This run uses the ASAP7 PDK with modified .lib files. The gates' delay, capacitance and power values were changed, so the results differ from those of the original ASAP7. The other PDK files (.lef, .gds, wire RC) are unchanged.

<file path="src/rtl/led_bar_monitor_pkg.sv">
// Shared encodings for the LED bar monitor: motion states and sticky error bit positions.
package led_mon_pkg;

  typedef enum logic [1:0] {
    ST_IDLE = 2'd0,
    ST_RISE = 2'd1,
    ST_FALL = 2'd2
  } mon_state_e;

  localparam int ERR_THERM = 0;
  localparam int ERR_STEP  = 1;
  localparam int ERR_STALL = 2;

endpackage

</file>
<file path="src/rtl/led_bar_monitor_if.sv">
// Observed LED bus plus the decoded monitor results; slave is the monitor side.
interface led_bar_monitor_if #(
  parameter int WIDTH = 16,
  parameter int CNT_W = 8
);
  localparam int LW = $clog2(WIDTH + 1);

  logic [WIDTH-1:0] led;
  logic             err_clr;
  logic [LW-1:0]    level;
  logic [1:0]       state;
  logic             ext_vld;
  logic             ext_is_peak;
  logic [LW-1:0]    ext_lvl;
  logic             cycle_done;
  logic [CNT_W-1:0] cycle_cnt;
  logic [2:0]       err;

  modport master (
    output led, err_clr,
    input  level, state, ext_vld, ext_is_peak, ext_lvl, cycle_done, cycle_cnt, err
  );

  modport slave (
    input  led, err_clr,
    output level, state, ext_vld, ext_is_peak, ext_lvl, cycle_done, cycle_cnt, err
  );
endinterface

</file>
<file path="src/rtl/led_bar_monitor_therm_decode.sv">
// Combinational thermometer decoder: valid when led is 2^n-1, count is n.
module therm_decode #(
  parameter  int WIDTH = 16,
  localparam int LW    = $clog2(WIDTH + 1)
) (
  input  logic [WIDTH-1:0] led_i,
  output logic             valid_o,
  output logic [LW-1:0]    count_o
);

  logic [WIDTH-1:0] led_inc;

  // A thermometer code plus one is a single bit with no overlap.
  assign led_inc = led_i + {{(WIDTH-1){1'b0}}, 1'b1};
  assign valid_o = ((led_i & led_inc) == '0);

  always_comb begin
    count_o = '0;
    for (int i = 0; i < WIDTH; i++) begin
      count_o = count_o + LW'(led_i[i]);
    end
  end

endmodule

</file>
<file path="src/rtl/led_bar_monitor.sv">
// Passive observer of the bound_flasher LED bus: tracks level and direction, flags protocol errors.
module led_bar_monitor
  import led_mon_pkg::*;
#(
  parameter int WIDTH     = 16,
  parameter int STEP_MAX  = 1,
  parameter int STALL_MAX = 8,
  parameter int CNT_W     = 8
) (
  input  logic               clk,
  input  logic               rst_n,
  led_bar_monitor_if.slave   mon
);

  localparam int LW = $clog2(WIDTH + 1);
  localparam int SW = $clog2(STALL_MAX + 1);

  logic             therm_valid;
  logic [LW-1:0]    n_lvl;
  logic [LW-1:0]    level_q;
  mon_state_e       state_q;
  logic             ext_vld_q;
  logic             ext_is_peak_q;
  logic [LW-1:0]    ext_lvl_q;
  logic             cycle_done_q;
  logic [CNT_W-1:0] cycle_cnt_q;
  logic [2:0]       err_q;
  logic [SW-1:0]    stall_q;
  logic             full_seen_q;

  logic             up;
  logic             down;
  logic [LW-1:0]    delta;
  logic             step_big;

  therm_decode #(.WIDTH(WIDTH)) u_decode (
    .led_i   (mon.led),
    .valid_o (therm_valid),
    .count_o (n_lvl)
  );

  assign up       = (n_lvl > level_q);
  assign down     = (n_lvl < level_q);
  assign delta    = up ? (n_lvl - level_q) : (level_q - n_lvl);
  assign step_big = (int'(delta) > STEP_MAX);

  always_ff @(posedge clk or negedge rst_n) begin
    if (!rst_n) begin
      level_q       <= '0;
      state_q       <= ST_IDLE;
      ext_vld_q     <= 1'b0;
      ext_is_peak_q <= 1'b0;
      ext_lvl_q     <= '0;
      cycle_done_q  <= 1'b0;
      cycle_cnt_q   <= '0;
      err_q         <= '0;
      stall_q       <= '0;
      full_seen_q   <= 1'b0;
    end else begin
      ext_vld_q    <= 1'b0;
      cycle_done_q <= 1'b0;
      // Clear first; any bit set below in the same cycle overrides it.
      if (mon.err_clr) err_q <= '0;

      if (!therm_valid) begin
        err_q[ERR_THERM] <= 1'b1;
      end else begin
        level_q <= n_lvl;
        if (step_big) err_q[ERR_STEP] <= 1'b1;

        if (up) begin
          if (state_q == ST_FALL && level_q != '0) begin
            ext_vld_q     <= 1'b1;
            ext_is_peak_q <= 1'b0;
            ext_lvl_q     <= level_q;
          end
          state_q <= ST_RISE;
          stall_q <= '0;
        end else if (down) begin
          if (state_q == ST_RISE) begin
            ext_vld_q     <= 1'b1;
            ext_is_peak_q <= 1'b1;
            ext_lvl_q     <= level_q;
          end
          state_q <= ST_FALL;
          stall_q <= '0;
        end else if (state_q != ST_IDLE) begin
          if (stall_q != SW'(STALL_MAX)) stall_q <= stall_q + SW'(1);
          if (stall_q >= SW'(STALL_MAX - 1)) err_q[ERR_STALL] <= 1'b1;
        end

        if (n_lvl == '0) state_q <= ST_IDLE;
        if (n_lvl == LW'(WIDTH)) full_seen_q <= 1'b1;

        // Back at empty after having been full closes one flasher cycle.
        if (n_lvl == '0 && full_seen_q) begin
          cycle_done_q <= 1'b1;
          full_seen_q  <= 1'b0;
          if (cycle_cnt_q != '1) cycle_cnt_q <= cycle_cnt_q + CNT_W'(1);
        end
      end
    end
  end

  assign mon.level       = level_q;
  assign mon.state       = state_q;
  assign mon.ext_vld     = ext_vld_q;
  assign mon.ext_is_peak = ext_is_peak_q;
  assign mon.ext_lvl     = ext_lvl_q;
  assign mon.cycle_done  = cycle_done_q;
  assign mon.cycle_cnt   = cycle_cnt_q;
  assign mon.err         = err_q;

endmodule

</file>
<file path="src/flat_wrapper.sv">
// flat-port wrapper written by rule: the top's interface ports become plain ports
module led_bar_monitor_flat import led_mon_pkg::*;
#(
  parameter int WIDTH     = 16,
  parameter int STEP_MAX  = 1,
  parameter int STALL_MAX = 8,
  parameter int CNT_W     = 8
)
  (clk, rst_n, mon_led, mon_err_clr, mon_level, mon_state, mon_ext_vld, mon_ext_is_peak, mon_ext_lvl, mon_cycle_done, mon_cycle_cnt, mon_err);
  led_bar_monitor_if #(.WIDTH(WIDTH), .CNT_W(CNT_W)) mon_i ();
  input  logic clk;
  input  logic rst_n;
  input wire logic [$bits(mon_i.led)-1:0] mon_led;
  input wire logic [$bits(mon_i.err_clr)-1:0] mon_err_clr;
  output wire logic [$bits(mon_i.level)-1:0] mon_level;
  output wire logic [$bits(mon_i.state)-1:0] mon_state;
  output wire logic [$bits(mon_i.ext_vld)-1:0] mon_ext_vld;
  output wire logic [$bits(mon_i.ext_is_peak)-1:0] mon_ext_is_peak;
  output wire logic [$bits(mon_i.ext_lvl)-1:0] mon_ext_lvl;
  output wire logic [$bits(mon_i.cycle_done)-1:0] mon_cycle_done;
  output wire logic [$bits(mon_i.cycle_cnt)-1:0] mon_cycle_cnt;
  output wire logic [$bits(mon_i.err)-1:0] mon_err;
  assign mon_i.led = mon_led;
  assign mon_i.err_clr = mon_err_clr;
  assign mon_level = mon_i.level;
  assign mon_state = mon_i.state;
  assign mon_ext_vld = mon_i.ext_vld;
  assign mon_ext_is_peak = mon_i.ext_is_peak;
  assign mon_ext_lvl = mon_i.ext_lvl;
  assign mon_cycle_done = mon_i.cycle_done;
  assign mon_cycle_cnt = mon_i.cycle_cnt;
  assign mon_err = mon_i.err;
  led_bar_monitor #(.WIDTH(WIDTH), .STEP_MAX(STEP_MAX), .STALL_MAX(STALL_MAX), .CNT_W(CNT_W)) u_core (.clk(clk), .rst_n(rst_n), .mon(mon_i));
endmodule
</file>
<file path="config.mk">
export PLATFORM = asap7
export DESIGN_NAME = led_bar_monitor_flat
export DESIGN_NICKNAME = d
export VERILOG_FILES = /design/src/rtl/led_bar_monitor_pkg.sv /design/src/rtl/led_bar_monitor_if.sv /design/src/rtl/led_bar_monitor_therm_decode.sv /design/src/rtl/led_bar_monitor.sv /design/src/flat_wrapper.sv
export SDC_FILE = /design/constraint.sdc
export NUM_CORES = 1
export LEC_CHECK = 0
export BUFFER_PORTS_ARGS = -buffer_cell BUFx2_ASAP7_75t_R
export CAP_MARGIN = 20
export CELL_PAD_IN_SITES_DETAIL_PLACEMENT = 0
export CELL_PAD_IN_SITES_GLOBAL_PLACEMENT = 1
export CORE_MARGIN = 2
export CORE_UTILIZATION = 49
export CORNER = TC
export DETAILED_ROUTE_END_ITERATION = 8
export PLACE_DENSITY_LB_ADDON = 0.1
export REMOVE_ABC_BUFFERS = 1
export SLEW_MARGIN = 10
export SYNTH_ARGS = -nofsm -noshare
export SYNTH_HDL_FRONTEND = slang
export SYNTH_SLANG_ARGS = --single-unit
export TC_NLDM_LIB_FILES = /design/modified/asap7sc7p5t_AO_RVT_TT_nldm_211120.lib /design/modified/asap7sc7p5t_INVBUF_RVT_TT_nldm_220122.lib /design/modified/asap7sc7p5t_OA_RVT_TT_nldm_211120.lib /design/modified/asap7sc7p5t_SIMPLE_RVT_TT_nldm_211120.lib /design/modified/asap7sc7p5t_SEQ_RVT_TT_nldm_220123.lib
</file>
<file path="constraint.sdc">
# times in ps, capacitances in fF
create_clock -name clk -period 1880 [get_ports clk]
set_input_delay 94 -clock clk [delete_from_list [all_inputs] [get_ports clk]]
set_output_delay 94 -clock clk [all_outputs]
set_load 0.5 [all_outputs]
</file>
<file path="asap7_excerpts/config.mk">
# From asap7/config.mk (excerpt)
# A value set with ?= is a default, which the design's own settings replace.
export DONT_USE_CELLS          = *x1p*_ASAP7* *xp*_ASAP7*
export DONT_USE_CELLS          += SDF* ICG*
export IO_PLACER_H             ?= M4
export IO_PLACER_V             ?= M5
export MIN_ROUTING_LAYER       ?= M2
export MIN_CLK_ROUTING_LAYER   ?= M4
export MAX_ROUTING_LAYER       ?= M7
</file>
<file path="asap7_excerpts/tech.lef">
# From asap7/lef/asap7_tech_1x_201209.lef (excerpt)
LAYER M2
  TYPE ROUTING ;
  DIRECTION HORIZONTAL ;
  WIDTH 0.018 ;
  PITCH 0.045 0.036 ;
END M2
LAYER M3
  TYPE ROUTING ;
  DIRECTION VERTICAL ;
  PITCH 0.036 ;
  WIDTH 0.018 ;
END M3
LAYER M4
  TYPE ROUTING ;
  DIRECTION HORIZONTAL ;
  PITCH 0.048 ;
  WIDTH 0.024 ;
END M4
LAYER M5
  TYPE ROUTING ;
  DIRECTION VERTICAL ;
  PITCH 0.048 ;
  WIDTH 0.024 ;
END M5
LAYER M6
  TYPE ROUTING ;
  DIRECTION HORIZONTAL ;
  PITCH 0.064 ;
  WIDTH 0.032 ;
END M6
LAYER M7
  TYPE ROUTING ;
  DIRECTION VERTICAL ;
  PITCH 0.064 ;
  WIDTH 0.032 ;
  TYPE ROUTING ;
  DIRECTION VERTICAL ;
END M7
# From asap7/lef/asap7sc7p5t_28_R_1x_220121a.lef (excerpt)
SITE asap7sc7p5t
  CLASS CORE ;
  SIZE 0.054 BY 0.270 ;
END asap7sc7p5t
</file>
<file path="asap7_excerpts/setRC.tcl">
# From asap7/setRC.tcl (excerpt)
# Resistance in kohm and capacitance in fF, per um of wire. Final timing uses extracted values instead.
set_layer_rc -layer M2 -resistance 4.62311E-02 -capacitance 1.84542E-01
set_layer_rc -layer M3 -resistance 3.63251E-02 -capacitance 1.53955E-01
set_layer_rc -layer M4 -resistance 2.03083E-02 -capacitance 1.89434E-01
set_layer_rc -layer M5 -resistance 1.93005E-02 -capacitance 1.71593E-01
set_layer_rc -layer M6 -resistance 1.18619E-02 -capacitance 1.76146E-01
set_layer_rc -layer M7 -resistance 1.25311E-02 -capacitance 1.47030E-01
set_wire_rc -signal -resistance 3.23151E-02 -capacitance 1.73323E-01
set_wire_rc -clock -resistance 5.13971E-02 -capacitance 1.44549E-01
</file>
<file path="asap7_excerpts/modified/cells.lib">
/* Modified .lib (not the original ASAP7 values) */
/* An excerpt, not the whole library; the values are the modified ones that the flow read. It holds,
   for a selection of cell families, the type with the most instances after synthesis of run 1. Some
   cells of the worst setup path after synthesis of run 1 are included. Some of that path's arcs
   have their delay table, with only the index points near the path's slews and loads. Where several
   tables fit an arc's edges, the slowest sets its delay; tables that set no delay on this path are
   left out. Further tables are examples, with their first few index points only. All files have the
   units and conditions of the first. Everything else is left out. */
/* /design/modified/asap7sc7p5t_AO_RVT_TT_nldm_211120.lib (modified) */
library (asap7sc7p5t_AO_RVT_TT_nldm_211120) {
  delay_model : table_lookup;
  capacitive_load_unit (1,ff);
  leakage_power_unit : "1pW";
  time_unit : "1ps";
  voltage_unit : "1V";
  nom_voltage : 0.7;
  lu_table_template (delay_template_7x7_x1) {
    variable_1 : input_net_transition;
    variable_2 : total_output_net_capacitance;
  }
  cell (AO21x1_ASAP7_75t_R) {
    area : 0.08748;
    leakage_power () {
      value : 211.119;
    }
    pin (Y) {
      direction : output;
      function : "(A1 * A2) + (B)";
    }
    pin (A1) {
      direction : input;
      capacitance : 0.689471;
    }
    pin (A2) {
      direction : input;
      capacitance : 0.706825;
    }
    pin (B) {
      direction : input;
      capacitance : 0.707714;
    }
  }
  cell (AOI221x1_ASAP7_75t_R) {
    area : 0.20412;
    pin (Y) {
      direction : output;
      function : "(!A1 * !B1 * !C) + (!A1 * !B2 * !C) + (!A2 * !B1 * !C) + (!A2 * !B2 * !C)";
      timing () {
        related_pin : "C";
        timing_sense : negative_unate;
        timing_type : combinational;
        when : "(A1 * !A2 * B1 * !B2)";
        cell_fall (delay_template_7x7_x1) {
          index_1 ("5, 10, 20, 40");
          index_2 ("1.44, 2.88");
          values ( \
            "10.2576, 15.6795", \
            "11.551, 16.9371", \
            "14.013, 19.4586", \
            "18.566, 24.68" \
          );
        }
      }
    }
    pin (A1) {
      direction : input;
      capacitance : 1.09402;
    }
    pin (A2) {
      direction : input;
      capacitance : 1.03597;
    }
    pin (B1) {
      direction : input;
      capacitance : 1.09363;
    }
    pin (B2) {
      direction : input;
      capacitance : 1.04297;
    }
    pin (C) {
      direction : input;
      capacitance : 1.07787;
    }
  }
}
/* /design/modified/asap7sc7p5t_INVBUF_RVT_TT_nldm_220122.lib (modified) */
library (asap7sc7p5t_INVBUF_RVT_TT_nldm_211120) {
  lu_table_template (delay_template_7x7_x1) {
    variable_1 : input_net_transition;
    variable_2 : total_output_net_capacitance;
  }
  power_lut_template (power_template_7x7_x1) {
    variable_1 : input_transition_time;
    variable_2 : total_output_net_capacitance;
  }
  cell (BUFx3_ASAP7_75t_R) {
    area : 0.08748;
    leakage_power () {
      value : 188.265;
    }
    pin (Y) {
      direction : output;
      function : "A";
      timing () {
        related_pin : "A";
        timing_sense : positive_unate;
        timing_type : combinational;
        cell_fall (delay_template_7x7_x1) {
          index_1 ("20, 40");
          index_2 ("5.76, 11.52, 23.04");
          values ( \
            "19.8607, 24.478, 33.4849", \
            "24.4367, 29.1919, 38.1138" \
          );
        }
      }
    }
    pin (A) {
      direction : input;
      capacitance : 0.843651;
    }
  }
  cell (INVx1_ASAP7_75t_R) {
    area : 0.04374;
    leakage_power () {
      value : 83.9004;
    }
    pin (Y) {
      direction : output;
      function : "!A";
      timing () {
        related_pin : "A";
        timing_sense : negative_unate;
        timing_type : combinational;
        cell_rise (delay_template_7x7_x1) {
          index_1 ("20, 40, 80, 160");
          index_2 ("0.72, 1.44, 2.88, 5.76");
          values ( \
            "9.39049, 12.3676, 17.1433, 26.2906", \
            "12.7088, 16.7659, 22.8712, 32.3691", \
            "17.0779, 22.7799, 31.38, 43.9989", \
            "23.1378, 31.0268, 42.9794, 60.5643" \
          );
        }
      }
      internal_power () {
        related_pin : "A";
        rise_power (power_template_7x7_x1) {
          index_1 ("5, 10");
          index_2 ("0.72, 1.44");
          values ( \
            "0.12036, 0.123509", \
            "0.115075, 0.118046" \
          );
        }
      }
    }
    pin (A) {
      direction : input;
      capacitance : 0.60133;
    }
  }
}
/* /design/modified/asap7sc7p5t_OA_RVT_TT_nldm_211120.lib (modified) */
library (asap7sc7p5t_OA_RVT_TT_nldm_211120) {
  lu_table_template (delay_template_7x7_x1) {
    variable_1 : input_net_transition;
    variable_2 : total_output_net_capacitance;
  }
  cell (OA211x2_ASAP7_75t_R) {
    area : 0.11664;
    pin (Y) {
      direction : output;
      function : "(A1 * B * C) + (A2 * B * C)";
      timing () {
        related_pin : "A2";
        timing_sense : positive_unate;
        timing_type : combinational;
        cell_fall (delay_template_7x7_x1) {
          index_1 ("10, 20, 40");
          index_2 ("1.44, 2.88");
          values ( \
            "39.4644, 44.2147", \
            "42.9522, 47.6972", \
            "50.9448, 55.631" \
          );
        }
      }
    }
    pin (A1) {
      direction : input;
      capacitance : 0.556425;
    }
    pin (A2) {
      direction : input;
      capacitance : 0.589275;
    }
    pin (B) {
      direction : input;
      capacitance : 0.448946;
    }
    pin (C) {
      direction : input;
      capacitance : 0.461078;
    }
  }
  cell (OA21x2_ASAP7_75t_R) {
    area : 0.10206;
    leakage_power () {
      value : 257.842;
    }
    pin (Y) {
      direction : output;
      function : "(A1 * B) + (A2 * B)";
    }
    pin (A1) {
      direction : input;
      capacitance : 0.63234;
    }
    pin (A2) {
      direction : input;
      capacitance : 0.666776;
    }
    pin (B) {
      direction : input;
      capacitance : 0.652826;
    }
  }
}
/* /design/modified/asap7sc7p5t_SIMPLE_RVT_TT_nldm_211120.lib (modified) */
library (asap7sc7p5t_SIMPLE_RVT_TT_nldm_211120) {
  lu_table_template (delay_template_7x7_x1) {
    variable_1 : input_net_transition;
    variable_2 : total_output_net_capacitance;
  }
  power_lut_template (power_template_7x7_x1) {
    variable_1 : input_transition_time;
    variable_2 : total_output_net_capacitance;
  }
  cell (AND2x2_ASAP7_75t_R) {
    area : 0.08748;
    leakage_power () {
      value : 158.773;
    }
    pin (Y) {
      direction : output;
      function : "(A * B)";
    }
    pin (A) {
      direction : input;
      capacitance : 0.700823;
    }
    pin (B) {
      direction : input;
      capacitance : 0.763167;
    }
  }
  cell (AND4x1_ASAP7_75t_R) {
    area : 0.10206;
    pin (Y) {
      direction : output;
      function : "(A * B * C * D)";
      timing () {
        related_pin : "A";
        timing_sense : positive_unate;
        timing_type : combinational;
        cell_rise (delay_template_7x7_x1) {
          index_1 ("20, 40, 80, 160");
          index_2 ("0.72, 1.44, 2.88");
          values ( \
            "26.8509, 30.5294, 36.7397", \
            "31.4575, 35.1919, 41.407", \
            "37.8605, 41.6143, 47.969", \
            "47.3666, 51.182, 57.5647" \
          );
        }
      }
    }
    pin (A) {
      direction : input;
      capacitance : 0.862199;
    }
    pin (B) {
      direction : input;
      capacitance : 0.801155;
    }
    pin (C) {
      direction : input;
      capacitance : 0.796491;
    }
    pin (D) {
      direction : input;
      capacitance : 0.82328;
    }
  }
  cell (FAx1_ASAP7_75t_R) {
    area : 0.20412;
    leakage_power () {
      value : 286.455;
    }
    pin (CON) {
      direction : output;
      function : "(!A * !B) + (!A * !CI) + (!B * !CI)";
      internal_power () {
        related_pin : "CI";
        when : "(!A * B)";
        rise_power (power_template_7x7_x1) {
          index_1 ("5, 10");
          index_2 ("0.72, 1.44");
          values ( \
            "0.202233, 0.203018", \
            "0.200802, 0.201493" \
          );
        }
      }
    }
    pin (SN) {
      direction : output;
      function : "(A * B * !CI) + (A * !B * CI) + (!A * B * CI) + (!A * !B * !CI)";
      timing () {
        related_pin : "A";
        timing_sense : positive_unate;
        timing_type : combinational;
        when : "(B * !CI)";
        cell_fall (delay_template_7x7_x1) {
          index_1 ("10, 20, 40");
          index_2 ("2.88, 5.76");
          values ( \
            "87.1946, 145.858", \
            "90.3681, 149.063", \
            "96.1882, 154.928" \
          );
        }
      }
    }
    pin (A) {
      direction : input;
      capacitance : 1.8635;
    }
    pin (B) {
      direction : input;
      capacitance : 2.03664;
    }
    pin (CI) {
      direction : input;
      capacitance : 1.52435;
    }
  }
  cell (NAND2x1_ASAP7_75t_R) {
    area : 0.08748;
    leakage_power () {
      value : 162.399;
    }
    pin (Y) {
      direction : output;
      function : "(!A) + (!B)";
      timing () {
        related_pin : "A";
        timing_sense : negative_unate;
        timing_type : combinational;
        cell_rise (delay_template_7x7_x1) {
          index_1 ("40, 80");
          index_2 ("1.44, 2.88");
          values ( \
            "28.3587, 36.0026", \
            "39.0292, 49.2264" \
          );
        }
      }
    }
    pin (A) {
      direction : input;
      capacitance : 1.18822;
    }
    pin (B) {
      direction : input;
      capacitance : 1.1884;
    }
  }
  cell (NOR2x1_ASAP7_75t_R) {
    area : 0.08748;
    leakage_power () {
      value : 82.8834;
    }
    pin (Y) {
      direction : output;
      function : "(!A * !B)";
      timing () {
        related_pin : "A";
        timing_sense : negative_unate;
        timing_type : combinational;
        cell_rise (delay_template_7x7_x1) {
          index_1 ("5, 10");
          index_2 ("0.72, 1.44, 2.88");
          values ( \
            "9.30614, 12.1194, 17.6615", \
            "10.8138, 13.6492, 19.2202" \
          );
        }
      }
    }
    pin (A) {
      direction : input;
      capacitance : 1.43194;
    }
    pin (B) {
      direction : input;
      capacitance : 1.45457;
    }
  }
  cell (OR3x1_ASAP7_75t_R) {
    area : 0.08748;
    leakage_power () {
      value : 92.8593;
    }
    pin (Y) {
      direction : output;
      function : "(A) + (B) + (C)";
      timing () {
        related_pin : "B";
        timing_sense : positive_unate;
        timing_type : combinational;
        cell_fall (delay_template_7x7_x1) {
          index_1 ("5, 10, 20");
          index_2 ("0.72, 1.44, 2.88");
          values ( \
            "34.0134, 38.4762, 45.8143", \
            "35.4275, 39.8737, 47.2366", \
            "38.398, 42.846, 50.2046" \
          );
        }
      }
    }
    pin (A) {
      direction : input;
      capacitance : 0.810367;
    }
    pin (B) {
      direction : input;
      capacitance : 0.757695;
    }
    pin (C) {
      direction : input;
      capacitance : 0.758087;
    }
  }
  cell (TIEHIx1_ASAP7_75t_R) {
    area : 0.04374;
    leakage_power () {
      value : 1.13111;
    }
    pin (H) {
      direction : output;
      function : "1";
    }
  }
  cell (XNOR2x2_ASAP7_75t_R) {
    area : 0.16038;
    leakage_power () {
      value : 395.017;
    }
    pin (Y) {
      direction : output;
      function : "(A * B) + (!A * !B)";
      timing () {
        related_pin : "A";
        timing_sense : positive_unate;
        timing_type : combinational;
        when : "B";
        cell_rise (delay_template_7x7_x1) {
          index_1 ("5, 10, 20");
          index_2 ("1.44, 2.88");
          values ( \
            "21.6738, 25.3315", \
            "22.8165, 26.4738", \
            "25.0416, 28.6868" \
          );
        }
      }
    }
    pin (A) {
      direction : input;
      capacitance : 1.06992;
    }
    pin (B) {
      direction : input;
      capacitance : 1.03438;
    }
  }
}
/* /design/modified/asap7sc7p5t_SEQ_RVT_TT_nldm_220123.lib (modified) */
library (asap7sc7p5t_SEQ_RVT_TT_nldm_220123) {
  lu_table_template (delay_template_7x7) {
    variable_1 : input_net_transition;
    variable_2 : total_output_net_capacitance;
  }
  power_lut_template (passive_power_template_7x1) {
    variable_1 : input_transition_time;
  }
  cell (DFFASRHQNx1_ASAP7_75t_R) {
    area : 0.37908;
    leakage_power () {
      value : 403.977;
    }
    pin (QN) {
      direction : output;
      function : "IQN";
      timing () {
        related_pin : "CLK";
        timing_sense : non_unate;
        timing_type : rising_edge;
        cell_rise (delay_template_7x7) {
          index_1 ("5, 10, 20");
          index_2 ("0.72, 1.44");
          values ( \
            "47.696, 52.5195", \
            "49.3, 54.1219", \
            "52.4205, 57.2585" \
          );
        }
      }
    }
    pin (CLK) {
      direction : input;
      capacitance : 0.518447;
      internal_power () {
        when : "(!D * !RESETN * !SETN * !QN)";
        rise_power (passive_power_template_7x1) {
          index_1 ("5, 10");
          values ( \
            "0.331097, 0.327494" \
          );
        }
      }
    }
    pin (D) {
      direction : input;
      capacitance : 0.62908;
    }
    pin (RESETN) {
      direction : input;
      capacitance : 0.828565;
    }
    pin (SETN) {
      direction : input;
      capacitance : 1.20898;
    }
    ff (IQN,IQNN) {
      clear : "!SETN";
      clocked_on : "CLK";
      next_state : "!D";
      preset : "!RESETN";
    }
  }
}
</file>
# results with the modified .lib
# After elaboration in Yosys (flattened, before gate mapping)
# Cells that the tools add are included.
# totals
ff_bits,31
output_inout_bits,26
# classes
add_sub_neg,20
bitwise_logic,1
n_reduce_logical,17
order_cmp,4
n_eq_ne,7
muxes,33
# op_table
operator,n
adder 5 x 1 -> 5 bit,11
2-to-1 mux 5 bit,5
2-to-1 mux 1 bit,19
adder 16 x 1 -> 16 bit (second input constant),1
bitwise AND 16 bit,1
zero test 16 bit,1
2-to-1 mux 4 bit,4
subtractor 5 bit,2
nonzero test 3 bit,3
adder 8 x 1 -> 8 bit (second input constant),1
2-to-1 mux 2 bit,4
!= test 8 bit (second input constant),1
nonzero test 2 bit,4
AND reduction 3 bit,2
adder 4 x 1 -> 5 bit,1
equality test 5 bit (second input constant),1
greater-than comparator 5 x 1 -> 1 bit (second input constant),1
greater-than comparator 5 bit,1
zero test 5 bit,1
less-than comparator 5 bit,1
nonzero test 5 bit,1
adder 3 x 1 -> 4 bit,1
adder 4 x 1 -> 4 bit (second input constant),1
greater-or-equal comparator 4 x 3 -> 1 bit (second input constant),1
10 further kinds,13

# Logic depth before layout (Yosys ltp)
# Gate-level depths: netlist of run 1.
# logic_depth
depth_word,20
depth_mapped,24

# By module
# A second synthesis of run 1 with hierarchy kept.
# unflattened
cells_unflattened,248
area_unflattened_um2,33.053
# modules_own_cells
module,area_each_um2,seq_area_each_um2,cells_each,instances
led_bar_monitor,26.550,11.751,186,1
therm_decode,6.503,0.000,62,1

# Worst setup path after synthesis of run 1
# Ideal clock, no wire load.
# synth_path
kind,in2reg
from,input port mon_led[7]
to,"register u_core.err_q[1], in the netlist u_core.mon.err[1]"
path_buffers,1
stages,21
slack_ps,853.0
arrival_time_ps,1001.8
path_cell_list,INVx1 -> FAx1 -> INVx1 -> FAx1 -> INVx1 -> FAx1 -> INVx1 -> FAx1 -> NAND2x1 -> INVx1 -> FAx1 -> INVx1 -> FAx1 -> FAx1 -> AND4x1 -> AOI221x1 -> BUFx3 -> OR3x1 -> OA211x2 -> OA211x2 -> OAI22x1
# synth_via
elab_chain_cells,14
elab_cells_between_ends,19
classes_between,add/sub (12); order compare (2); mux (3); bitwise (1); reduce/logical (1)
# synth_rtl
item,line_no,text
"start, declared",flat_wrapper.sv:13,input wire logic [$bits(mon_i.led)-1:0] mon_led;
adder 5 x 1 -> 5 bit * (9 in series),led_bar_monitor_therm_decode.sv:20,count_o = count_o + LW'(led_i[i]);
net u_core.n_lvl[1],led_bar_monitor.sv:19,logic [LW-1:0] n_lvl;
subtractor 5 bit / greater-than comparator 5 bit (equally long branches),"led_bar_monitor.sv:44, led_bar_monitor.sv:42",
2-to-1 mux 5 bit *,led_bar_monitor.sv:44,assign delta = up ? (n_lvl - level_q) : (level_q - n_lvl);
greater-than comparator 5 x 1 -> 1 bit *,led_bar_monitor.sv:45,assign step_big = (int'(delta) > STEP_MAX);
2-to-1 mux 1 bit *,led_bar_monitor.sv:69,if (step_big) err_q[ERR_STEP] <= 1'b1;
2-to-1 mux 2 bit *,led_bar_monitor.sv:65,if (!therm_valid) begin
"end signal, assigned",led_bar_monitor.sv:63,if (mon.err_clr) err_q <= '0;
"end signal, assigned by index",led_bar_monitor.sv:66,err_q[ERR_THERM] <= 1'b1;
"end signal, assigned by index",led_bar_monitor.sv:69,
"end, declared",led_bar_monitor.sv:27,logic [2:0] err_q;
# Mark *: on every way through the listed nets, which the timed path passes. The rest lies on a longest branch.
# A chain may end at the register's enable or synchronous reset.

# Worst setup path after layout of run 1
# Ends and elaborated chain as after synthesis.

# Use of the excerpt's cells after synthesis of run 1
# synth_cells_by_type
cell_type,n,total_area_um2
INVx1,63,2.756
DFFASRHQNx1,31,11.751
NAND2x1,20,1.750
FAx1,13,2.654
OA21x2,13,1.327
AO21x1,13,1.137
XNOR2x2,10,1.604
AND2x2,9,0.787
OR3x1,9,0.787
OA211x2,7,0.816
NOR2x1,6,0.525
AND4x1,5,0.510
BUFx3,3,0.262
AOI221x1,1,0.204
TIEHIx1,1,0.044
other types (29),69,8.894
all cells,273,35.808

# Worst setup path after synthesis of run 1, arc by arc
# Ideal clock, no wire load.
# synth_launch
kind,in2reg
port_arrival_ps,94.0
# synth_path_arcs
cell_type,arc,edge_in_out,input_slew_ps,output_load_fF,cell_delay_ps,out_arrival_ps
INVx1,A->Y,rise->fall,0.0,3.78,11.5,105.5
FAx1,B->CON,fall->rise,21.7,5.74,71.4,176.9
FAx1,CON->SN,rise->fall,127.1,0.60,29.0,205.9
INVx1,A->Y,fall->rise,39.3,1.52,17.0,222.8
FAx1,CI->CON,rise->fall,19.4,5.09,48.1,271.0
FAx1,CON->SN,fall->rise,90.4,0.60,31.1,302.1
INVx1,A->Y,rise->fall,41.2,2.04,16.9,319.0
FAx1,B->CON,fall->rise,18.8,1.86,37.1,356.0
FAx1,CON->SN,rise->fall,56.9,0.60,21.5,377.5
INVx1,A->Y,fall->rise,26.7,1.52,14.1,391.6
FAx1,CI->SN,rise->fall,16.5,3.23,95.5,487.1
NAND2x1,A->Y,fall->rise,75.6,1.58,38.8,525.9
INVx1,A->Y,rise->fall,40.7,2.84,19.9,545.8
FAx1,A->SN,fall->fall,22.5,3.83,110.4,656.2
INVx1,A->Y,fall->rise,92.6,4.70,41.7,697.9
FAx1,B->CON,rise->fall,49.7,2.13,41.1,739.0
FAx1,CI->CON,fall->rise,53.2,2.16,49.4,788.4
AND4x1,A->Y,rise->rise,69.6,1.08,38.1,826.5
AOI221x1,C->Y,rise->fall,16.8,1.49,13.4,839.9
BUFx3,A->Y,fall->fall,27.9,8.63,24.0,863.9
OR3x1,B->Y,fall->fall,17.0,0.44,35.8,899.7
OA211x2,B->Y,fall->fall,12.5,0.59,42.3,942.0
OA211x2,A2->Y,fall->fall,15.2,1.26,40.7,982.7
OAI22x1,B2->Y,fall->rise,18.0,0.63,19.1,1001.8
# synth_capture
arrival_time_ps,1001.8
t_required_ps,1854.8
slack_ps,853.0

# results with the modified .lib
==> results.md, run 1 <==
- Outcome: finished clean
- Worst setup path end: u_core.mon.err[1]$_DFF_PN0_
- Postcts setup bufs: 0
- Critical path, cell by cell: BUFx2, INVx1, FAx1, INVx1, FAx1, INVx1, FAx1, INVx1, FAx1, NAND2x1, INVx1, FAx1, INVx1, FAx1, FAx1, AND4x1, AOI221x1, OR3x1, OA211x2, OA211x2, OAI22x1
- FF-to-FF path depth: 10
- Worst endpoint required time: 1895 ps
- WL/cell: 1.62 um
- R2r endpoint: u_core.mon.err[1]$_DFF_PN0_
- Final Hold Fails: 0
- Synth Area per Inst: 0.131 sq um
- P per Cell Area: 3770 nW/um^2
- Final Power: 160 uW
- Hold_buf cts: 0
- # rows: 31
- Min cycle time layout: 1092 ps
- Crit path max fanout: 11
- Die area: 157 sq um
- Seq/Total Area, Yosys: 0.328
- CTS max path bufs: 2
- Mapped Cells: 273
- Die W: 12.5 um
- First-pass GRT wire length: 1.15 mm
- Synth top area cells: DFFASRHQNx1, INVx1, FAx1, NAND2x1, XNOR2x2
- Inst Count DP: 404
- H-Tree Depth: 2
- Distinct cells, synth: 44
- Max Slew Vio Count: 0
- Largest net degree at the start of global routing: 32
- ANT nets after route: 0
- Reg2reg start: u_core.mon.level[0]$_DFFE_PN0P_
- Gpl congestion: 0.559
- Fraction of layout cells with a size suffix above 1: 0.357
- Ant diodes: 0
- NumNets Final: 381
- Ys Warns: 1
- Port bufs: 44
- Post-synth top area share: 0.328
- Clk Latency, worst-skew pair: 37 ps
- GR Util All Layers: 0.0528
- Crit-path slowest cell: FAx1
- Syn-to-layout area delta: 18.5%
- Core Area: 71.0 sq um
- Worst vdd ir: 0.000864 V
- Detailed-placement wirelength estimate: 564 um
- Unrepaired setup endpoints after global routing: false
- Post-Syn Area: 35.8 sq um
- Grt total ovfl: 0
- Total Wirelength: 669 um
- Die height: 12.5 um
- Setup TNS after final layout: 0 ps
- Final core utilization: 0.598
- Io pins: 45
- Hold Path Class: register to register
- Achievable clock frequency: 916 MHz
- Ys async rst share: 1.00
- Clk pin slew, worst setup/hold paths: 21 ps
- CTS Buf Count: 5
- Root Buffer: BUFx2
- Number of fill cells: 438
- CP most frequent cell: FAx1
- Worst-Margin Slew: 172 ps
- Initial Util: 0.505
- Crit-path max cell delay: 117 ps
- DR DRC count: 0
- Rel. slew slack: 0.462
- Fin cells: 412
- CP Launch Type: input port
- Final period util: 0.581
- Vias in the first global route: 2523
- Cts repair resizes: 0
- Hold WS: 51.9 ps
- Post-DR vias/cell: 6.20
- Max_cap viols: 0
- Clk_skew: 3.86 ps
- CTS Sinks: 31
- CTS tree: done
- Via count: 2553
- Leakage: 40.1 nW
- Seq cells post-synth: 31
- FF-to-FF setup slack: 1395 ps
- Final setup viols: 0
- Setup crit end kind: register
- Synth Flop Type: DFFASRHQNx1
- WS Path Type: input port to register
- Worst setup path start: mon_led[7]
- Post-synth top area cell: DFFASRHQNx1
- First DRT Iteration DRCs: 39
- Critical Path AT: 1107 ps
- TritonRoute pass-1 iters: 2
-- cells in the mapped netlist (2+ instances only) --
library cell  count
INVx2             2
AO21x1           13
OR2x2             3
OR3x2             3
NOR2x1            6
AND5x1            2
AOI21x1           2
AND4x1            5
NAND2x1          20
XNOR2x1           2
AND3x1            5
OR5x1             3
INVx1            63
OR3x1             9
AND4x2            3
AO211x2           4
AO22x1            3
XOR2x2            3
OR4x2             2
OA211x2           7
OA21x2           13
AND2x2            9
BUFx3             3
NAND2x2           2
DFFASRHQNx1      31
MAJx2             6
OR4x1             5
INVx3             2
OAI21x1           4
OAI22x1           3
FAx1             13
XNOR2x2          10
-- kinds of logic (layout without fill, tap and decap cells) --
group / after synthesis / after routing / share of synthesized area
compound gates: 56 / 56 / 0.194
xor+xnor: 15 / 15 / 0.0680
fa+ha+maj: 19 / 19 / 0.0961
buf+inv: 72 / 119 / 0.0969
flops: 31 / 31 / 0.328
other cells: 1 / 31 / 0.00122
simple gates: 79 / 79 / 0.216
-- cell type report --
cell class              count  area (sq um)  share of cell area
multi-input cells         169          20.5               0.484
flip-flops and latches     31          11.8               0.277
repair buffers             44          3.21              0.0756
inverters                  67          3.02              0.0711
well taps                  62          1.81              0.0426
tie cells                  31          1.36              0.0319
clock buffers               7         0.714              0.0168
clock inverters             1        0.0437             0.00103
-- how the worst min path moves through the flow --
stage | startpoint | cells after the start | endpoint
after global routing | u_core.mon.cycle_cnt[0]$_DFFE_PN0P_ | 1 | u_core.mon.cycle_cnt[0]$_DFFE_PN0P_
after global placement | u_core.mon.cycle_cnt[0]$_DFFE_PN0P_ | 1 | u_core.mon.cycle_cnt[0]$_DFFE_PN0P_
after floorplan | u_core.mon.cycle_cnt[0]$_DFFE_PN0P_ | 1 | u_core.mon.cycle_cnt[0]$_DFFE_PN0P_
after CTS | u_core.mon.cycle_cnt[0]$_DFFE_PN0P_ | 1 | u_core.mon.cycle_cnt[0]$_DFFE_PN0P_
after detailed placement | u_core.mon.cycle_cnt[0]$_DFFE_PN0P_ | 1 | u_core.mon.cycle_cnt[0]$_DFFE_PN0P_
final | u_core.mon.cycle_cnt[0]$_DFFE_PN0P_ | 1 | u_core.mon.cycle_cnt[0]$_DFFE_PN0P_
-- power by group --
part | internal, mW | leakage [nW] | switching [mW]
clock | 0.00461 | 0.795 | 0.00703
combinational | 0.0509 | 32.2 | 0.0636
sequential | 0.0282 | 7.06 | 0.00582
total | 0.0837 | 40.1 | 0.0764
-- critical path: cells and delay by family --
| kind | cells | cell delay (ps) |
|---|---|---|
| fa+ha+maj | 7 | 570 |
| compound gates | 4 | 150 |
| simple gates | 3 | 143 |
| buf+inv | 7 | 146 |
-- stage by stage --
step	cell area (sq um)	worst slack, ps
floorplan	36.7	835
global placement	41.7	768
detailed placement	41.7	745
CTS	42.4	785
global route	42.4	735
finish	42.4	788
-- layer usage --
metal | track usage | wire (um) | share of wire
M7 | 0 | 0 | 0
M6 | 0 | 0 | 0
M5 | 0.0237 | 38 | 0.057
M4 | 0.00912 | 36 | 0.054
M3 | 0.105 | 330 | 0.49
M2 | 0.118 | 264 | 0.39
-- sequential cells by signal, indices dropped and copies added (netlist names) --
name	count
u_core.mon.cycle_cnt	8
u_core.mon.ext_vld	1
u_core.mon.level	5
u_core.mon.ext_lvl	5
u_core.mon.cycle_done	1
u_core.stall_q	4
u_core.mon.err	3
u_core.mon.ext_is_peak	1
u_core.full_seen_q	1
u_core.mon.state	2
-- layout by cell type, fill, tap and decap left out, types with 4 or more instances in the layout --
cell         instances
AND2x2               9
AND3x1               5
AND4x1               5
AO211x2              4
AO21x1              13
BUFx2               49
DFFASRHQNx1         31
FAx1                13
INVx1               64
MAJx2                6
NAND2x1             20
NOR2x1               6
OA211x2              7
OA21x2              13
OAI21x1              4
OR3x1                9
OR4x1                5
TIEHIx1             31
XNOR2x2             10
Power figures use the tool's default switching activity.
==> inputs of run 2 (changes only) <==
Settings changed: ABC_AREA set to 1, CORE_UTILIZATION 49 to 41.
Clock period 1880 ps to 900 ps, I/O delays scaled along.
# results with the modified .lib
==> run 2 against run 1 <==
  * Flip-flop and latch count stayed put
  * Die area is 15% higher
  * Total power is 110% higher
  * Clock-buffer cell count stayed put
  * Critical endpoint is now u_core.mon.ext_lvl[1]$_DFFE_PN0P_
  * Synthesized cell count is 7.3% higher
  * Register-to-register slack worse by 860 ps
  * Critical path type unchanged
  * First-iteration DRC count is 36% lower
==> results.md, run 2 <==
- Root Buffer: BUFx2
- Grt total ovfl: 0 (unchanged)
- WS Path Type: input port to register
- Largest net degree at the start of global routing: 32 (unchanged)
- Fraction of layout cells with a size suffix above 1: 0.294 (-0.0630)
- Die height: 13.4 um (+7.1%)
- Die W: 13.4 um (+7.1%)
- Synth Area per Inst: 0.125 sq um (-5.0%)
- Clk pin slew, worst setup/hold paths: 23 ps (+2 ps)
- Setup TNS after final layout: 0 ps (unchanged)
- GR Util All Layers: 0.0475 (-0.00532)
- CP bufs+invs: 10 (+3)
- DR DRC count: 0 (unchanged)
- Via count: 2525 (-1.1%)
- Io pins: 45 (unchanged)
- Final Hold Fails: 0 (unchanged)
- Leakage: 42.5 nW (+6.1%)
- Seq cells post-synth: 31 (unchanged)
- Most common cell after layout, fill and taps aside: INVx1
- Post-synthesis adder-cell area fraction: 0.0763 (-0.0198)
- M4 WL: 39 um (+8.3%)
- CTS tree: done
- Final setup viols: 0 (unchanged)
- Hold_buf cts: 0 (unchanged)
- Routed wl M3: 326 um (-1.2%)
- Post-synth top area cell: DFFASRHQNx1
- ANT nets after route: 0 (unchanged)
- Max Slew Vio Count: 0 (unchanged)
- Largest family of logic cells by synthesized area: simple AND/OR/NAND/NOR gates
- Post-DR vias/cell: 5.71 (-7.8%)
- Post-Syn Area: 36.5 sq um (+1.9%)
- TritonRoute pass-1 iters: 4 (+2)
- First-pass GRT wire length: 1.13 mm (-1.9%)
- DP Worst Slack: 24.9 ps (-720 ps)
- Crit-path max cell delay: 85 ps (-32 ps)
- Seq/Total Area, Yosys: 0.322 (-0.00616)
- Initial Util: 0.426 (-0.0791)
- Core Area: 85.8 sq um (+21%)
- Vias in the first global route: 2450 (-2.9%)
- Cts repair resizes: 0 (unchanged)
- Post-synth top area share: 0.322 (-0.00616)
- Min cycle time layout: 825 ps
- H-Tree Depth: 2 (unchanged)
- NumNets Final: 406 (+6.6%)
- Fin cells: 442 (+7.3%)
- Detailed-placement wirelength estimate: 600 um (+6.4%)
- Post-synthesis xor/xnor area fraction: 0.0751 (+0.00711)
- Ys Warns: 1 (unchanged)
- Final period util: 0.917
- Clk Latency, worst-skew pair: 38 ps (about the same)
- Outcome: finished clean
- Syn-to-layout area delta: 19.7%
- P per Cell Area: 7730 nW/um^2 (+100%)
- First DRT Iteration DRCs: 25 (-36%)
- Ant diodes: 0 (unchanged)
- Max FFs per register: 8 (unchanged)
- Ys async rst share: 1.00 (unchanged)
- Gpl congestion: 0.558 (-0.11%)
- Worst-Margin Slew: 109 ps (-63.3 ps)
- Port bufs: 44 (unchanged)
- Distinct cells, synth: 36 (-18%)
- Achievable clock frequency: 1210 MHz
- Inst Count DP: 435 (+7.7%)
- Synth top area cells: DFFASRHQNx1, INVx1, FAx1, XOR2x2, AOI21x1
- Top cells by count, synth: INVx1, DFFASRHQNx1, AO21x1
- WL/cell: 1.57 um (-3.4%)
- Detailed-routing wirelength on M2: 284 um (+7.6%)
- Top-count cell post-synth: INVx1
- Top routing layer used: M5
- Crit-path slowest cell: FAx1
- Area fraction in compound gates after synthesis: 0.208 (+0.0139)
- CTS max path bufs: 2 (unchanged)
- CTS Buf Count: 5 (unchanged)
- Final core utilization: 0.509 (-0.0888)
- Synth Flop Type: DFFASRHQNx1
- Worst endpoint required time: 921 ps (-974 ps)
- CP most frequent cell: INVx1
- Unrepaired setup endpoints after global routing: false
- Die area: 180 sq um (+15%)
- Max_cap viols: 0 (unchanged)
- Rel. slew slack: 0.659 (+0.198)
- Postcts setup bufs: 0 (unchanged)
- Cell family with most CP delay: adder cells
- Hold Path Class: input port to asynchronous set/reset pin
- Hold WS: 17.3 ps (-34.6 ps)
- CTS Sinks: 31 (unchanged)
- Worst vdd ir: 0.00189 V (+120%)
- Worst setup margin: 74.7 ps (-714 ps)
- Total Wirelength: 693 um (+3.6%)
- Clk_skew: 4.04 ps (+0.183 ps)
- CP Launch Type: input port
- Mapped Cells: 293 (+7.3%)
- Most frequent cells in the layout: INVx1, BUFx2, DFFASRHQNx1, TIEHIx1, AO21x1
- Crit path max fanout: 7 (-4)
- Simple-Gate Fraction of Synth Area: 0.210 (-0.00605)
- Critical Path AT: 846 ps (-260 ps)
- # rows: 34 (+9.7%)
- Setup crit end kind: register
[run 2: final cells by class]
| cell class | instances | area (sq um) |
|---|---|---|
| clock buffers | 7 | 0.685 |
| well taps | 68 | 1.98 |
| tie cells | 31 | 1.36 |
| fillers | 499 | 42.1 |
| multi-input cells | 173 | 20.8 |
| repair buffers | 44 | 3.21 |
| flip-flops and latches | 31 | 11.8 |
| inverters | 88 | 3.94 |
[run 2: through the flow]
stage	total power [mW]	cell area, sq um
3_5_place_dp	0.317	43.0
4_1_cts	0.341	43.7
3_3_place_gp	0.316	43.0
2_1_floorplan	0.289	37.8
5_1_grt	0.354	43.7
6_report	0.338	43.7
[run 2: power by group]
part	total, mW	internal (mW)	leakage, nW	switching, mW
registers	0.0573	0.0499	6.53	0.00742
clock network	0.0239	0.00886	0.722	0.0150
logic	0.256	0.0978	35.3	0.158
total	0.338	0.157	42.5	0.181
[run 2: path summary, 6_finish.rpt]
kind	from	endpoint	slack [ps]	cells after the start
max	mon_led[7]	u_core.mon.ext_lvl[1]$_DFFE_PN0P_	75	25
min	rst_n	u_core.stall_q[3]$_DFFE_PN0P_	17	1
max reg2reg	u_core.mon.level[0]$_DFFE_PN0P_	u_core.mon.ext_lvl[1]$_DFFE_PN0P_	537	14
min reg2reg	u_core.mon.err[2]$_DFF_PN0_	u_core.mon.err[2]$_DFF_PN0_	58	2
max in group asynchronous	rst_n	u_core.full_seen_q$_DFFE_PN0P_	854	1
min in group clk	mon_err_clr	u_core.mon.err[1]$_DFF_PN0_	21	4
[run 2: worst register-to-register path, delay by kind of cell (launching register included)]
kind                     cells  stage delay (ps)
AND/OR/NAND/NOR              3               61
flip-flops                   1               66
AO/OA/AOI/OAI                5              103
buffers and inverters        4               52
adder cells (fa/ha/maj)      2               65
[run 2: cells by family (layout without fill, tap and decap cells)]
| group | Yosys count | count (layout) |
|---|---|---|
| buffers and inverters | 88 | 139 |
| other | 1 | 31 |
| adder cells (fa/ha/maj) | 14 | 14 |
| AO/OA/AOI/OAI | 63 | 63 |
| AND/OR/NAND/NOR | 79 | 79 |
| flip-flops | 31 | 31 |
| XOR/XNOR | 17 | 17 |
[run 2: routing by layer]
metal / global-route usage / vias to the layer above
M6: 0 / 0
M1: - / 1011
M5: 0.0249 / 0
M7: 0 / -
M2: 0.104 / 1376
M3: 0.0922 / 105
M4: 0.0110 / 33
==> inputs of run 3 (changes only) <==
Settings changed: CORE_MARGIN 2 to unset, CORE_UTILIZATION 41 to 25.
# results with the modified .lib
==> run 3 against run 2 <==
  * Sequential power about the same
  * Worst hold slack improved by 1.1 ps
  * First-iteration DRC count increased to 2.6 times the previous value
  * Critical path type unchanged
==> results.md, run 3 (synthesis gave the netlist of run 2 again) <==
- CTS Buf Count: 5 (unchanged)
- First DRT Iteration DRCs: 66 (+160%)
- Syn-to-layout area delta: 21.7%
- Hold WS: 18.4 ps (+1.08 ps)
- Min cycle time layout: 825 ps (-0.412 ps)
- P per Cell Area: 7730 nW/um^2 (about the same)
- Fraction of layout cells with a size suffix above 1: 0.294 (unchanged)
- R2r endpoint: u_core.mon.ext_lvl[2]$_DFFE_PN0P_
- First-pass GRT wire length: 1.20 mm (+6.1%)
- Die W: 14.1 um (+4.8%)
- Max_cap viols: 0 (unchanged)
- Root Buffer: BUFx4
- Grt total ovfl: 0 (unchanged)
- Number of fill cells: 722 (+45%)
- Detailed-placement wirelength estimate: 599 um (-0.22%)
- Reg2reg start: u_core.mon.level[0]$_DFFE_PN0P_
- Hold Path Class: input port to asynchronous set/reset pin
- Critical Path AT: 847 ps (about the same)
- Switching power total: 183 uW (+1.4%)
- Switching Share: 0.534 (-0.00206)
- Initial Util: 0.255 (-0.170)
- Gpl congestion: 0.509 (-8.8%)
- Core Area: 143 sq um (+67%)
- Unrepaired setup endpoints after global routing: false
- DR DRC count: 0 (unchanged)
- CTS Sinks: 31 (unchanged)
- Hold_buf cts: 0 (unchanged)
- Outcome: finished clean
- Die height: 14.1 um (+4.8%)
- Clk Latency, worst-skew pair: 39 ps (about the same)
- Most common cell after layout, fill and taps aside: INVx1
- Setup TNS after final layout: 0 ps (unchanged)
- H-Tree Depth: 2 (unchanged)
- Worst-Margin Slew: 117 ps (+7.99 ps)
- Final Hold Fails: 0 (unchanged)
- NumNets Final: 406 (unchanged)
- Postcts setup bufs: 0 (unchanged)
- Io pins: 45 (unchanged)
- Port bufs: 44 (unchanged)
- WS Path Type: input port to register
- Worst setup path start: mon_led[7]
- Leakage: 42.8 nW (+0.55%)
- Setup crit end kind: register
- Fin cells: 462 (+4.5%)
- GR Util All Layers: 0.0482 (+0.000739)
- TritonRoute pass-1 iters: 3 (-1)
- CTS tree: done
- P_int: 160 uW (+2.2%)
- FF-to-FF setup slack: 536 ps (about the same)
- Achievable clock frequency: 1210 MHz (about the same)
- Largest net degree at the start of global routing: 32 (unchanged)
- Final setup viols: 0 (unchanged)
- Worst vdd ir: 0.00142 V (-25%)
- Worst endpoint required time: 923 ps (about the same)
- Ant diodes: 0 (unchanged)
- Gate power share: 0.752 (-0.007)
- Clk pin slew, worst setup/hold paths: 15 ps (-8 ps)
- Inst Count DP: 455 (+4.6%)
- Cts repair resizes: 0 (unchanged)
- Clock power share: 0.081 (+0.010)
- Crit path max fanout: 7 (unchanged)
- WL/cell: 1.59 um (+1.6%)
- CTS max path bufs: 2 (unchanged)
- Clk_skew: 2.57 ps (-1.47 ps)
- # rows: 44 (+29%)
- CP Launch Type: input port
- Final period util: 0.917 (about the same)
- FF-to-FF path depth: 14 (unchanged)
- Reg power frac: 0.167 (-0.003)
- Total Wirelength: 736 um (+6.2%)
- Max Slew Vio Count: 0 (unchanged)
- Rel. slew slack: 0.634 (-0.0250)
- Worst setup path end: u_core.mon.ext_lvl[2]$_DFFE_PN0P_
- Die area: 198 sq um (+9.9%)
- Max FFs per register: 8 (unchanged)
- Vias in the first global route: 2524 (+3.0%)
- Most frequent cells in the layout: INVx1, BUFx2, DFFASRHQNx1, TIEHIx1, AO21x1
- ANT nets after route: 0 (unchanged)
- Placed instance area: 43.6 sq um (+1.4%)
- Post-DR vias/cell: 5.48 (-4.1%)
- Design area: 44.4 sq um (+1.7%)
- Via count: 2530 (+0.20%)
[run 3: worst min path at each step]
| stage | start | end | slack (ps) | depth (start not counted) |
|---|---|---|---|---|
| final | rst_n | u_core.mon.cycle_cnt[4]$_DFFE_PN0P_ | 18 | 1 |
| after global routing | rst_n | u_core.mon.cycle_cnt[4]$_DFFE_PN0P_ | 20 | 1 |
| after CTS | rst_n | u_core.mon.cycle_cnt[4]$_DFFE_PN0P_ | 20 | 1 |
| after detailed placement | u_core.mon.err[0]$_DFFE_PN0P_ | u_core.mon.err[0]$_DFFE_PN0P_ | 60 | 2 |
| after global placement | u_core.mon.err[2]$_DFF_PN0_ | u_core.mon.err[2]$_DFF_PN0_ | 59 | 2 |
| after floorplan | rst_n | u_core.full_seen_q$_DFFE_PN0P_ | 25 | 0 |
[run 3: layer usage]
layer	share of wire	routed length, um	global-route usage
M2	0.43	313	0.110
M6	0	0	0
M3	0.48	356	0.0951
M5	0.043	32	0.0194
M7	0	0	0
M4	0.046	34	0.0113
[run 3: power groups by stage]
| stage | logic [mW] | clock network, mW | registers, mW |
|---|---|---|---|
| 3_5_place_dp | 0.261 | 0 | 0.0584 |
| 5_1_grt | 0.273 | 0.0305 | 0.0580 |
| 6_report | 0.258 | 0.0278 | 0.0575 |
| 4_1_cts | 0.261 | 0.0292 | 0.0575 |
| 2_1_floorplan | 0.232 | 0 | 0.0576 |
| 3_3_place_gp | 0.261 | 0 | 0.0585 |
[run 3: layout make-up]
cell class	count	area, sq um	share of cell area
Sequential cell	31	11.8	0.265
Timing Repair Buffer	44	3.21	0.0722
Clock buffer	7	0.831	0.0187
Inverter	88	3.94	0.0886
Multi-Input combinational cell	173	20.8	0.467
Tie cell	31	1.36	0.0305
Tap cell	88	2.57	0.0578
[run 3: worst max-delay path, stage by stage]
cell and delay (ps):
BUFx2 13, INVx1 15, FAx1 69, INVx1 15, FAx1 75, INVx1 18, FAx1 54, INVx1 15
FAx1 82, NAND2x1 39, INVx1 16, FAx1 85, INVx1 43, FAx1 44, FAx1 35, INVx1 17
AO21x1 20, AOI21x1 8, INVx1 13, AOI21x1 29, NOR2x1 17, AO21x2 30, AND2x4 22, INVx3 9
AO21x2 16
[run 3: metrics by stage]
step / utilization / power (mW) / setup slack [ps]
floorplan: - / 0.289 / 106
global placement: 0.305 / 0.320 / 41.8
detailed placement: 0.305 / 0.319 / 27.7
CTS: 0.310 / 0.348 / 68.3
global route: 0.310 / 0.362 / 26.4
finish: 0.310 / 0.344 / 75.1
